File: src/rtl/led_fade_pwm_pkg.sv
// Shared constants for the LED fade output stage.
package led_fade_pwm_pkg;

  localparam int unsigned LED_NUM      = 6;
  localparam int unsigned LED_PWM_BITS = 8;
  localparam int unsigned LED_CLK_HZ   = 50_000_000;
  localparam int unsigned DIV_W        = 32;

endpackage

File: src/rtl/led_fade_pwm_if.sv
// Pattern-in / PWM-out bundle between the flow generator and the LED fade stage.
interface led_fade_pwm_if;
  import led_fade_pwm_pkg::*;

  logic [LED_NUM-1:0] led_in;
  logic [LED_NUM-1:0] led_out;

  modport master (output led_in, input led_out);
  modport slave  (input led_in, output led_out);

endinterface

File: src/rtl/led_fade_channel.sv
// One LED channel: brightness register with attack/decay priority and PWM compare.
module led_fade_channel
  import led_fade_pwm_pkg::*;
#(
  parameter int unsigned              PWM_BITS   = LED_PWM_BITS,
  parameter logic [PWM_BITS-1:0]      DECAY_STEP = PWM_BITS'(8)
) (
  input  logic                clk_50m,
  input  logic                reset_n,
  input  logic                led_in,
  input  logic                tick,
  input  logic [PWM_BITS-1:0] pwm_cnt,
  output logic                led_out
);

  localparam logic [PWM_BITS-1:0] MAX = '1;

  logic [PWM_BITS-1:0] bri;

  // Input forces full brightness; otherwise decay on tick, saturating at zero.
  always_ff @(posedge clk_50m or negedge reset_n) begin
    if (!reset_n) begin
      bri     <= '0;
      led_out <= 1'b0;
    end else begin
      if (led_in) begin
        bri <= MAX;
      end else if (tick && (bri > DECAY_STEP)) begin
        bri <= bri - DECAY_STEP;
      end else if (tick) begin
        bri <= '0;
      end
      led_out <= (bri == MAX) | (pwm_cnt < bri);
    end
  end

endmodule

File: src/rtl/led_fade_pwm.sv
// PWM LED driver that turns a stepped running light into a comet with a fading tail.
module led_fade_pwm
  import led_fade_pwm_pkg::*;
#(
  parameter int unsigned          PWM_BITS   = LED_PWM_BITS,
  parameter logic [DIV_W-1:0]     DECAY_DIV  = 32'd250_000,
  parameter logic [PWM_BITS-1:0]  DECAY_STEP = PWM_BITS'(8)
) (
  input  logic          clk_50m,
  input  logic          reset_n,
  led_fade_pwm_if.slave led
);

  logic [DIV_W-1:0]    div_cnt;
  logic [PWM_BITS-1:0] pwm_cnt;
  logic                tick;
  logic [LED_NUM-1:0]  led_q;

  assign tick = (div_cnt == DECAY_DIV - DIV_W'(1));

  // Decay divider and shared free-running PWM counter.
  always_ff @(posedge clk_50m or negedge reset_n) begin
    if (!reset_n) begin
      div_cnt <= '0;
      pwm_cnt <= '0;
    end else begin
      div_cnt <= tick ? '0 : div_cnt + DIV_W'(1);
      pwm_cnt <= pwm_cnt + PWM_BITS'(1);
    end
  end

  for (genvar i = 0; i < LED_NUM; i++) begin : g_ch
    led_fade_channel #(
      .PWM_BITS   (PWM_BITS),
      .DECAY_STEP (DECAY_STEP)
    ) u_ch (
      .clk_50m (clk_50m),
      .reset_n (reset_n),
      .led_in  (led.led_in[i]),
      .tick    (tick),
      .pwm_cnt (pwm_cnt),
      .led_out (led_q[i])
    );
  end

  assign led.led_out = led_q;

endmodule
File: src/flat_wrapper.sv
// flat-port wrapper written by rule: the top's interface ports become plain ports
module led_fade_pwm_flat import led_fade_pwm_pkg::*;
#(
  parameter int unsigned          PWM_BITS   = LED_PWM_BITS,
  parameter logic [DIV_W-1:0]     DECAY_DIV  = 32'd250_000,
  parameter logic [PWM_BITS-1:0]  DECAY_STEP = PWM_BITS'(8)
)
  (clk_50m, reset_n, led_led_in, led_led_out);
  led_fade_pwm_if led_i ();
  input  logic clk_50m;
  input  logic reset_n;
  input wire logic [$bits(led_i.led_in)-1:0] led_led_in;
  output wire logic [$bits(led_i.led_out)-1:0] led_led_out;
  assign led_i.led_in = led_led_in;
  assign led_led_out = led_i.led_out;
  led_fade_pwm #(.PWM_BITS(PWM_BITS), .DECAY_DIV(DECAY_DIV), .DECAY_STEP(DECAY_STEP)) u_core (.clk_50m(clk_50m), .reset_n(reset_n), .led(led_i));
endmodule
File: config.mk
export PLATFORM = asap7
export DESIGN_NAME = led_fade_pwm_flat
export DESIGN_NICKNAME = d
export VERILOG_FILES = /design/src/rtl/led_fade_pwm_pkg.sv /design/src/rtl/led_fade_pwm_if.sv /design/src/rtl/led_fade_channel.sv /design/src/rtl/led_fade_pwm.sv /design/src/flat_wrapper.sv
export SDC_FILE = /design/constraint.sdc
export NUM_CORES = 1
export LEC_CHECK = 0
export ABC_AREA = 1
export BUFFER_PORTS_ARGS = -buffer_cell BUFx2_ASAP7_75t_R
export CORE_MARGIN = 2
export CORE_UTILIZATION = 50
export CORNER = TC
export DETAILED_ROUTE_END_ITERATION = 10
export HOLD_SLACK_MARGIN = 5.0
export PLACE_DENSITY_LB_ADDON = 0.08
export REMOVE_ABC_BUFFERS = 1
export SYNTH_ARGS = -nofsm -noshare
export SYNTH_HDL_FRONTEND = slang
export SYNTH_HIERARCHICAL = 1
export SYNTH_MINIMUM_KEEP_SIZE = 0
export SYNTH_SLANG_ARGS = --single-unit
File: constraint.sdc
# times in ps, capacitances in fF
create_clock -name clk_50m -period 320 [get_ports clk_50m]
set_clock_uncertainty 5 [all_clocks]
set_input_delay 48 -clock clk_50m [delete_from_list [all_inputs] [get_ports clk_50m]]
set_output_delay 48 -clock clk_50m [all_outputs]
set_load 3 [all_outputs]
==> parameters.txt, run 1 <==
Parameter                              Value

Place
  Worst setup slack after placement    18.7 ps
  Placer congestion estimate    between 0.5 and 0.6
  DP Wirelength    1170 µm
  Instance area after placement    slightly below 100 µm²
  Buffers on Ports    13

Route
  Number of remaining DRC errors    0
  Top layer in use    M5
  Via density    around 6.4
  Routed length on M4    about 89 µm
  Wl on M2    611 µm
  Total iterations of the first detailed-routing run    4
  Remaining antenna violation count after routing    0
  Wire length after detailed routing    1550 µm
  Detailed Route Iter0 Violations    96
  Via count    5687
  M3 WL post-DR    between 800 and 900 µm
  Mean routed wirelength per cell    1.75 µm

Worst hold path
  Path category of the worst min-delay check    in2reg
  Capture endpoint of the worst hold path    u_core/g_ch[3].u_ch/bri[1]
  Hold Path Stages    3
  Hold path startpoint    led_led_in[3]

Pwr
  Sequential Power Share    50.4%
  Net Sw Frac    27.2%
  Sw Pwr    0.000118 W
  Clock network fraction of design power    between 40% and 50%
  Internal Dissipation    0.000316 W
  Leakage Power    89.0 nW
  Combinational power share    4.3%
  Pwr Density    4310 nW/µm²
  Worst VDD drop    1.83 mV

Timing
  Setup repair after global routing missed its margin    no
  Hold Worst Slack    8.22 ps
  Part of the cycle the worst path needs    99.3%
  Total negative slack    0 ps
  Max-slew violation count    0
  Hold violation count in the final report    0
  Final-report setup violation count    0
  Setup WS post-layout    2.29 ps
  Max frequency    3150 MHz
  Minimum clock period after layout    318 ps
  Tightest slew margin relative to the limit    between 60% and 70%
  Tightest Pin Transition    between 100 and 150 ps

Setup path
  CP startpoint kind    register
  Worst reg2reg endpoint    u_core/g_ch[4].u_ch/bri[7]
  Required time of the worst setup path    361 ps
  Reg2reg path depth    9
  Crit path buf inv count    2
  Worst reg2reg path startpoint    u_core/div_cnt[30]
  Peak fanout along the critical path    45
  Element type at the critical path end    register
  Most common cell on crit path    NAND2x1_ASAP7_75t_R
  Worst-path cell chain    NAND2x1 -> NOR2x1 -> AND2x2 -> NAND2x1 -> NOR2x2 -> BUFx10 -> INVx1 -> AO21x2 -> OAI21x1
  Crit-path slowest cell    DFFASRHQNx1_ASAP7_75t_R
  Arrival time at the worst endpoint    359 ps
  Register-to-register setup slack    2 ps
  Maximum cell stage delay along the critical path    79 ps
  Classification of the worst setup path    reg2reg
  Cell type group with the largest total delay on the critical path    simple AND/OR/NAND/NOR gates

Synthesis
  Mapped Area    about 93 µm²
  Mean instance size in the synthesized netlist    between 0.1 and 0.15 µm²
  Post-Synthesis Cells    around 680
  Cell type with the highest aggregate area in the netlist    DFFASRHQNx1_ASAP7_75t_R
  Number of synthesized register bits    82
  Unique cell type count in the Yosys netlist    30
  Proportion of netlist area held by the largest area contributor    33.4%
  Share of synthesized area occupied by flip-flops and latches    33.4%
  Top area cells in the synthesized netlist    DFFASRHQNx1_ASAP7_75t_R, NOR2x1_ASAP7_75t_R, XOR2x2_ASAP7_75t_R
  Warnings from Yosys    39

Clock tree
  Postcts setup bufs    0
  CTS tree    built
  TritonCTS Buffers    9
  Clk Latency, worst-skew pair    65 ps
  Total number of H-tree levels    3
  Clock-pin slew reported for the worst setup and hold paths after clock tree synthesis    25 ps
  Clock root buffer    BUFx4_ASAP7_75t_R
  # clock sinks    82
  Clk buf depth    2

GRT
  Global-route wire length before repair    roughly 2600 µm
  Pin count of the biggest net entering global routing    between 40 and 50
  Number of global-route vias before repair    around 5.3k
  GR Overflow Total    0
  GRT Total Usage    between 6 and 7%

Layout
  Utilization after layout    56.1%
  Layout overhead on the synthesized area    8.05%
  Number of nets at the end of the flow    just under 800
  Cell area after layout    between 100 and 150 µm²
  Share of layout cells above drive strength 1    between 20% and 30%
  Antenna Diode Count    0
  Number of filler cells placed in the layout    965

Run status
  Run status    finished clean

Floorplan
  Die width    17.6 µm
  Std cell rows    just under 50
  Boundary Pins    14
  Effective utilization at floorplan    51.9%
  DIE AREA    311 µm²
  Height of the die    17.6 µm
  Core region area    179 µm²

Run
  Max-cap check violation count    0
==> state kept, by name, indices dropped and copies added, names as in the netlist <==
signal / count
u_core/pwm_cnt: 8
u_core/g_ch.u_ch/bri: 36
u_core/g_ch.u_ch/led_out: 6
u_core/div_cnt: 32
==> what timing repair did <==
item / 4_1_cts / 5_1_grt
endpoints found under the setup margin: 0 / 0
endpoints found under the hold margin: 23 / 4
gates resized for setup: 0 / 0
hold buffers: 2 / 2
==> cells by family (layout without fill, tap and decap cells) <==
group	count (synthesis)	after routing	share of synthesized area (%)
and+or+nand+nor	289	289	30.3
other	7	82	0.329
adders and majority gates	6	6	0.845
buffers and inverters	102	135	8.30
AOI/OAI and AO/OA	119	119	14.3
DFF	82	82	33.4
xor gates and xnor gates	71	71	12.5
==> through the flow <==
stage / power [W] / instances
final: 0.000434 / 882
after global routing: 0.000448 / 882
after CTS: 0.000437 / 880
after detailed placement: 0.000243 / 863
after global placement: 0.000243 / 863
after floorplan: 0.000235 / 719
==> final cells by class <==
class | instances | area [µm²] | area share, %
repair buffers | 50 | 4.30 | 4.27
clock inverters | 1 | 0.0729 | 0.0725
multi-input cells | 485 | 54.0 | 53.7
well taps | 98 | 2.86 | 2.84
flip-flops and latches | 82 | 31.1 | 30.9
inverters | 70 | 3.06 | 3.04
tie cells | 82 | 3.59 | 3.56
clock buffers | 14 | 1.65 | 1.64
==> worst min-delay path: stages <==
cell and delay (ps):
BUFx2_ASAP7_75t_R 15, INVx1_ASAP7_75t_R 20, OAI21x1_ASAP7_75t_R 11
==> synthesized netlist by cell type (all sizes together) <==
cell type / instances
NOR2: 101
NAND2: 84
DFFASRHQN: 82
INV: 70
XOR2: 52
OAI21: 49
OA21: 37
BUF: 32
AND2: 24
AND3: 20
NAND3: 20
OR2: 19
XNOR2: 19
AOI21: 14
AO21: 12
AND4: 8
TIEHI: 7
AOI22: 6
MAJ: 6
NOR3: 6
OR4: 6
OA22: 1
OR3: 1
==> cell usage in the layout (no fill, tap or decap), types with 14 or more instances in the layout <==
| cell | count |
|---|---|
| AOI21x1_ASAP7_75t_R | 14 |
| BUFx2_ASAP7_75t_R | 19 |
| OAI21x1_ASAP7_75t_R | 49 |
| AND3x1_ASAP7_75t_R | 20 |
| BUFx3_ASAP7_75t_R | 31 |
| AND2x2_ASAP7_75t_R | 24 |
| NAND3x1_ASAP7_75t_R | 20 |
| OA21x2_ASAP7_75t_R | 37 |
| OR2x2_ASAP7_75t_R | 18 |
| XOR2x2_ASAP7_75t_R | 46 |
| INVx1_ASAP7_75t_R | 70 |
| NAND2x1_ASAP7_75t_R | 80 |
| NOR2x1_ASAP7_75t_R | 92 |
| XNOR2x1_ASAP7_75t_R | 14 |
| DFFASRHQNx1_ASAP7_75t_R | 82 |
| TIEHIx1_ASAP7_75t_R | 82 |
==> power groups by stage <==
stage               Clock (W)  Combinational [W]  Sequential (W)
detailed placement          0          0.0000177        0.000226
global route         0.000209          0.0000202        0.000218
CTS                  0.000200          0.0000181        0.000219
finish               0.000196          0.0000186        0.000219
floorplan                   0         0.00000895        0.000226
global placement            0          0.0000174        0.000226
==> metal layers <==
metal / track usage [%] / vias up
M1: - / 2225
M2: 14.4 / 3212
M3: 13.3 / 221
M4: 1.21 / 29
M5: 1.74 / 0
M6: 0 / 0
M7: 0 / -
==> how the worst max path moves through the flow <==
stage                                             to  depth (start not counted)          startpoint  slack, ps
after floorplan           u_core/g_ch[0].u_ch/bri[7]                          8   u_core/div_cnt[0]       -0.5
after global placement    u_core/g_ch[3].u_ch/bri[7]                          9  u_core/div_cnt[30]         21
after detailed placement  u_core/g_ch[1].u_ch/bri[3]                          9  u_core/div_cnt[30]         19
after CTS                 u_core/g_ch[1].u_ch/bri[3]                          9  u_core/div_cnt[30]         19
after global routing      u_core/g_ch[1].u_ch/bri[3]                          9  u_core/div_cnt[30]          1
final                     u_core/g_ch[4].u_ch/bri[7]                          9  u_core/div_cnt[30]          2
Power figures use the tool's default switching activity.
==> run 2: changes to the inputs <==
ABC_AREA = unset   (was 1)
==> parameters.txt, run 2 <==
Parameter                              Value

Floorplan
  Effective utilization at floorplan    51.9% (about the same)
  Boundary Pins    14 (unchanged)
  Die width    15.7 µm (-11%)
  Height of the die    15.7 µm (-11%)
  Core region area    132 µm² (-27%)
  DIE AREA    246 µm² (-21%)
  Std cell rows    42 (-14%)

Run status
  Run status    finished clean

Clock tree
  Clock root buffer    BUFx4_ASAP7_75t_R
  Clock-pin slew reported for the worst setup and hold paths after clock tree synthesis    24 ps (about the same)
  CTS tree    built
  Total number of H-tree levels    3 (unchanged)
  TritonCTS Buffers    9 (unchanged)
  Clk Latency, worst-skew pair    65 ps (about the same)
  # clock sinks    82 (unchanged)
  Clk buf depth    2 (unchanged)

Timing
  Total negative slack    0 ps (unchanged)
  Max frequency    3150 MHz (about the same)
  Max-slew violation count    0 (unchanged)
  Tightest slew margin relative to the limit    51.9% (-13 points)
  Hold violation count in the final report    0 (unchanged)
  Minimum clock period after layout    317 ps (-0.293 ps)
  Final-report setup violation count    0 (unchanged)
  Part of the cycle the worst path needs    99.2% (about the same)
  Setup repair after global routing missed its margin    yes
  Tightest Pin Transition    154 ps (+40.2 ps)

Setup path
  Crit-path slowest cell    DFFASRHQNx1_ASAP7_75t_R
  Required time of the worst setup path    362 ps (about the same)
  Reg2reg path depth    6 (-3)
  Register-to-register setup slack    3 ps (about the same)
  Crit path buf inv count    1 (-1)
  Worst reg2reg endpoint    u_core/div_cnt[31]
  Peak fanout along the critical path    10 (-78%)
  Element type at the critical path end    register
  Classification of the worst setup path    reg2reg
  Maximum cell stage delay along the critical path    70 ps (-8 ps)
  Worst reg2reg path startpoint    u_core/div_cnt[8]
  Most common cell on crit path    OR4x1_ASAP7_75t_R
  Worst-path cell chain    OR4x1 -> OR4x1 -> OR4x1 -> BUFx6f -> OR4x1 -> XOR2x2
  Arrival time at the worst endpoint    359 ps (about the same)
  Cell type group with the largest total delay on the critical path    simple AND/OR/NAND/NOR gates
  CP startpoint kind    register

Layout
  Largest registers    u_core/g_ch.u_ch/bri x36, u_core/div_cnt x32, u_core/pwm_cnt x8
  Commonest non-fill, non-tap cells in the layout    DFFASRHQNx1_ASAP7_75t_R, TIEHIx1_ASAP7_75t_R, INVx1_ASAP7_75t_R
  Share of layout cells above drive strength 1    34.5% (+5.4 points)
  Number of flip-flops under the largest register name    36 (unchanged)
  Register with the most flip-flops    u_core/g_ch.u_ch/bri
  Layout overhead on the synthesized area    16.9%
  Antenna Diode Count    0 (unchanged)
  Number of nets at the end of the flow    577 (-27%)

Pwr
  Clock network fraction of design power    47.0% (+1.7 points)
  Sw Pwr    0.000115 W (-2.4%)
  Worst VDD drop    2.66 mV (+46%)
  Pwr Density    5640 nW/µm² (+31%)
  Sequential Power Share    48.5% (-1.9 points)
  Internal Dissipation    0.000336 W (+6.5%)
  Combinational power share    4.5% (+0.2 points)
  Net Sw Frac    25.5% (-1.7 points)
  Post-layout total power    0.000451 W (+4.1%)
  Leakage Power    71.3 nW (-20%)

Synthesis
  Top post-synthesis cells by count    DFFASRHQNx1_ASAP7_75t_R, INVx1_ASAP7_75t_R, XOR2x2_ASAP7_75t_R
  Asr flop ratio synth    100% (unchanged)
  Synth Flop Type    DFFASRHQNx1_ASAP7_75t_R
  Mapped Area    68.4 µm² (-27%)
  Warnings from Yosys    39 (unchanged)
  Share of synthesized area occupied by flip-flops and latches    45.4% (+12 points)
  Post-Synthesis Cells    438 (-35%)
  Most used standard cell by instance count after synthesis    DFFASRHQNx1_ASAP7_75t_R
  Top area cells in the synthesized netlist    DFFASRHQNx1_ASAP7_75t_R, XOR2x2_ASAP7_75t_R, AOI21x1_ASAP7_75t_R
  Unique cell type count in the Yosys netlist    27 (-10%)
  Mean instance size in the synthesized netlist    0.156 µm² (+13%)
  Number of synthesized register bits    82 (unchanged)
  Proportion of netlist area held by the largest area contributor    45.4% (+12 points)
  Cell type with the highest aggregate area in the netlist    DFFASRHQNx1_ASAP7_75t_R

Run
  Max-cap check violation count    0 (unchanged)

Route
  Detailed Route Iter0 Violations    186 (+94%)
  Wire length after detailed routing    1170 µm (-25%)
  Remaining antenna violation count after routing    0 (unchanged)
  Number of remaining DRC errors    0 (unchanged)
  Via count    4401 (-23%)
  Via density    6.69 (+3.7%)
  Total iterations of the first detailed-routing run    4 (unchanged)
  Mean routed wirelength per cell    1.77 µm (+1.1%)

GRT
  GRT Total Usage    6.06% (-0.28 points)
  Global-route wire length before repair    1960 µm (-24%)
  Pin count of the biggest net entering global routing    61 (+33%)
  Number of global-route vias before repair    4150 (-22%)
  GR Overflow Total    0 (unchanged)

Worst hold path
  Path category of the worst min-delay check    in2reg
  Hold path startpoint    led_led_in[5]
  Capture endpoint of the worst hold path    u_core/g_ch[5].u_ch/bri[5]
  Hold Path Stages    4 (+1)

Place
  DP Wirelength    813 µm (-30%)
  Buffers on Ports    13 (unchanged)
  Placer congestion estimate    0.520 (-8.3%)
[run 2: per-layer routing]
layer	part of all wire (%)	GRT usage [%]	vias to the layer above	wire length, µm
M1	-	-	1698	-
M2	38	13.2	2506	447
M3	53	12.6	176	617
M4	5.7	1.31	21	66
M5	2.8	2.36	0	33
M6	0	0	0	0
M7	0	0	-	0
[run 2: worst reg2reg max path: stages (launching register included)]
cell                     delay (ps)
DFFASRHQNx1_ASAP7_75t_R          70
OR4x1_ASAP7_75t_R                42
OR4x1_ASAP7_75t_R                43
OR4x1_ASAP7_75t_R                39
BUFx6f_ASAP7_75t_R               25
OR4x1_ASAP7_75t_R                42
XOR2x2_ASAP7_75t_R               34
[run 2: worst max-delay path by stage]
| stage | start | endpoint | cells past startpoint |
|---|---|---|---|
| final | u_core/div_cnt[8] | u_core/div_cnt[31] | 6 |
| after global routing | u_core/div_cnt[30] | u_core/g_ch[0].u_ch/bri[4] | 8 |
| after CTS | u_core/div_cnt[2] | u_core/div_cnt[31] | 6 |
| after detailed placement | u_core/div_cnt[27] | u_core/g_ch[2].u_ch/bri[4] | 8 |
| after global placement | u_core/div_cnt[27] | u_core/g_ch[3].u_ch/bri[4] | 8 |
| after floorplan | u_core/div_cnt[29] | u_core/g_ch[0].u_ch/bri[4] | 7 |
[run 2: metrics by stage]
step	instances	hold slack [ps]	utilization (%)	worst slack [ps]	cell area, µm²
floorplan	499	21.8	-	-148	70.1
global placement	631	49.5	58.3	-10.6	76.8
detailed placement	631	50.2	58.3	-16.0	76.8
CTS	657	5.03	60.6	2.07	79.8
global route	658	10.9	60.7	-4.26	80.0
finish	658	15.6	60.7	2.59	80.0
[run 2: cell type report]
type | instances | area (µm²)
tie | 82 | 3.59
timing repair buffer | 59 | 5.15
inverter | 50 | 2.29
tap | 84 | 2.45
sequential | 82 | 31.1
clock buffer | 16 | 2.00
multi-input combinational | 285 | 33.4
fill | 689 | 51.7
[run 2: kinds of logic after synthesis]
kind of cell               share of synthesized area, %
buffers and inverters                              5.54
DFF                                                45.4
adders and majority gates                          1.15
and+or+nand+nor                                    19.6
xor gates and xnor gates                           11.0
other                                             0.448
AOI/OAI and AO/OA                                  16.8
[run 2: power groups by stage]
stage                     clock network [W]  registers [W]   logic [W]
final                              0.000212       0.000219   0.0000205
after detailed placement                  0       0.000226   0.0000188
after global routing               0.000224       0.000219   0.0000222
after global placement                    0       0.000226   0.0000186
after floorplan                           0       0.000226  0.00000911
after CTS                          0.000215       0.000219   0.0000202
[run 2: what timing repair did]
item	CTS	global route
setup buffers	2	0
hold endpoints to repair	52	7
hold buffers	7	1
gates resized for setup	10	2
pin swaps	4	3
endpoints found under the setup margin	30	14
cloned	1	0
==> run 3: changes to the inputs <==
CELL_PAD_IN_SITES_DETAIL_PLACEMENT = 1   (was unset)
CELL_PAD_IN_SITES_GLOBAL_PLACEMENT = 1   (was unset)
CORE_UTILIZATION = 47   (was 50)
SETUP_SLACK_MARGIN = 50.0   (was unset)
==> parameters.txt, run 3 (synthesis gave the netlist of run 2 again) <==
Parameter                              Value

Timing
  Final-report setup violation count    0 (unchanged)
  Hold violation count in the final report    0 (unchanged)
  Part of the cycle the worst path needs    98.8% (-0.42 points)
  Tightest Pin Transition    155 ps (+1.43 ps)
  Max-slew violation count    0 (unchanged)
  Total negative slack    0 ps (unchanged)
  Tightest slew margin relative to the limit    51.4% (-0.45 points)
  Setup repair after global routing missed its margin    yes
  Hold Worst Slack    16.6 ps (+0.987 ps)
  Max frequency    3160 MHz (+0.42%)
  Minimum clock period after layout    316 ps (-1.33 ps)
  Setup WS post-layout    3.92 ps (+1.33 ps)

GRT
  Global-route layer with the greatest usage    M3
  Routing usage on M2    13.3% (+0.16 points)
  M4 Resource Use GR    1.29% (-0.019 points)
  Number of global-route vias before repair    4343 (+4.7%)
  M3 Resource Use GR    13.5% (+0.89 points)
  Pin count of the biggest net entering global routing    43 (-30%)
  GRT Total Usage    6.21% (+0.15 points)
  Global-route wire length before repair    2130 µm (+8.8%)
  GR Overflow Total    0 (unchanged)

Layout
  Register with the most flip-flops    u_core/g_ch.u_ch/bri
  Cell area after layout    83.4 µm² (+4.4%)
  Number of nets at the end of the flow    597 (+3.5%)
  Layout overhead on the synthesized area    22.0%
  Antenna Diode Count    0 (unchanged)
  Share of layout cells above drive strength 1    37.7% (+3.2 points)
  Number of flip-flops under the largest register name    36 (unchanged)
  Largest registers    u_core/g_ch.u_ch/bri x36, u_core/div_cnt x32, u_core/pwm_cnt x8
  Commonest non-fill, non-tap cells in the layout    DFFASRHQNx1_ASAP7_75t_R, TIEHIx1_ASAP7_75t_R, INVx1_ASAP7_75t_R

Place
  Worst setup slack after placement    -13.6 ps (+2.47 ps)
  Instance area after placement    76.9 µm² (+0.11%)
  Placer congestion estimate    0.535 (+2.9%)
  Buffers on Ports    13 (unchanged)
  DP Wirelength    911 µm (+12%)

Route
  Via density    6.74 (+0.80%)
  Via count    4598 (+4.5%)
  Mean routed wirelength per cell    1.94 µm (+9.8%)
  Detailed Route Iter0 Violations    115 (-38%)
  Number of remaining DRC errors    0 (unchanged)
  Remaining antenna violation count after routing    0 (unchanged)
  Total iterations of the first detailed-routing run    4 (unchanged)
  Wire length after detailed routing    1330 µm (+14%)

Pwr
  Pwr Density    5330 nW/µm² (-5.6%)
  Worst VDD drop    2.05 mV (-23%)
  Leakage Power    80.6 nW (+13%)

Setup path
  Element type at the critical path end    register
  Required time of the worst setup path    362 ps (about the same)
  Start point of the critical path    u_core/div_cnt[30]
  Worst reg2reg path startpoint    u_core/div_cnt[30]
  CP startpoint kind    register
  Arrival time at the worst endpoint    358 ps (about the same)
  Peak fanout along the critical path    7 (-3)
  Classification of the worst setup path    reg2reg

Run
  Max-cap check violation count    0 (unchanged)

Clock tree
  Clock root buffer    BUFx4_ASAP7_75t_R
  CTS tree    built
  Clk buf depth    2 (unchanged)
  Clk Latency, worst-skew pair    65 ps (about the same)
  TritonCTS Buffers    9 (unchanged)
  Clock-pin slew reported for the worst setup and hold paths after clock tree synthesis    25 ps (about the same)
  # clock sinks    82 (unchanged)
  Total number of H-tree levels    3 (unchanged)

Floorplan
  DIE AREA    258 µm² (+4.7%)
  Std cell rows    44 (+4.8%)
  Effective utilization at floorplan    48.0% (-3.9 points)
  Die width    16.1 µm (+2.3%)
  Height of the die    16.1 µm (+2.3%)
  Core region area    142 µm² (+8.2%)
  Boundary Pins    14 (unchanged)

Worst hold path
  Path category of the worst min-delay check    in2reg
  Hold path startpoint    led_led_in[2]

Run status
  Run status    finished clean
[run 3: changes by cell type in the layout (fill, tap and decap cells not counted), sizes merged]
cell / change
INV: +3
BUF: +17
[run 3: final timing paths]
path,end,slack [ps],cells after the start
max,u_core/g_ch[4].u_ch/bri[4],4,8
min,u_core/g_ch[2].u_ch/bri[5],17,4
max reg2reg,u_core/g_ch[4].u_ch/bri[4],4,8
min reg2reg,u_core/pwm_cnt[0],52,0
max in group asynchronous,u_core/g_ch[2].u_ch/led_out,194,4
min in group asynchronous,u_core/div_cnt[2],23,3
[run 3: power by group]
group          leakage (nW)  internal [W]            switching (W)
Sequential             14.8      0.000218  0.000000000000000000278
Clock                  2.35     0.0000988                 0.000106
Combinational          63.4    0.00000369                0.0000171
Total                  80.6      0.000321                 0.000123
[run 3: layer usage]
metal | wire length (µm) | vias up
M2 | 515 | 2703
M4 | 58 | 21
M5 | 28 | 0
M6 | 0 | 0
M7 | 0 | -
M1 | - | 1737
M3 | 723 | 137
[run 3: worst max-delay path, stage by stage, from the launching register on]
cell and delay [ps]:
DFFASRHQNx1_ASAP7_75t_R 63, AND4x1_ASAP7_75t_R 32, AND5x1_ASAP7_75t_R 36, AND3x1_ASAP7_75t_R 30, AND5x2_ASAP7_75t_R 38, BUFx6f_ASAP7_75t_R 25, INVx2_ASAP7_75t_R 12, AOI21x1_ASAP7_75t_R 21
AO221x1_ASAP7_75t_R 32
[run 3: stage by stage]
stage	power [W]	std cells	util, %
global route	0.000458	682	58.6
global placement	0.000245	636	54.0
CTS	0.000447	675	57.8
detailed placement	0.000245	636	54.0
floorplan	0.000235	499	-
finish	0.000444	682	58.6
[run 3: what timing repair did]
item / CTS / global route
cloned: 1 / 0
hold buffers: 7 / 1
gates resized for setup: 38 / 7
setup buffers: 15 / 6
endpoints found under the hold margin: 52 / 1
pin swaps: 35 / 20
setup endpoints to repair: 64 / 59
[run 3: cell type report]
class                   instances  area [µm²]
inverters                      50        2.30
clock inverters                 3       0.233
multi-input cells             285        33.7
clock buffers                  13        1.65
well taps                      88        2.57
flip-flops and latches         82        31.1
tie cells                      82        3.59
fillers                       988        59.0
repair buffers                 79        8.30
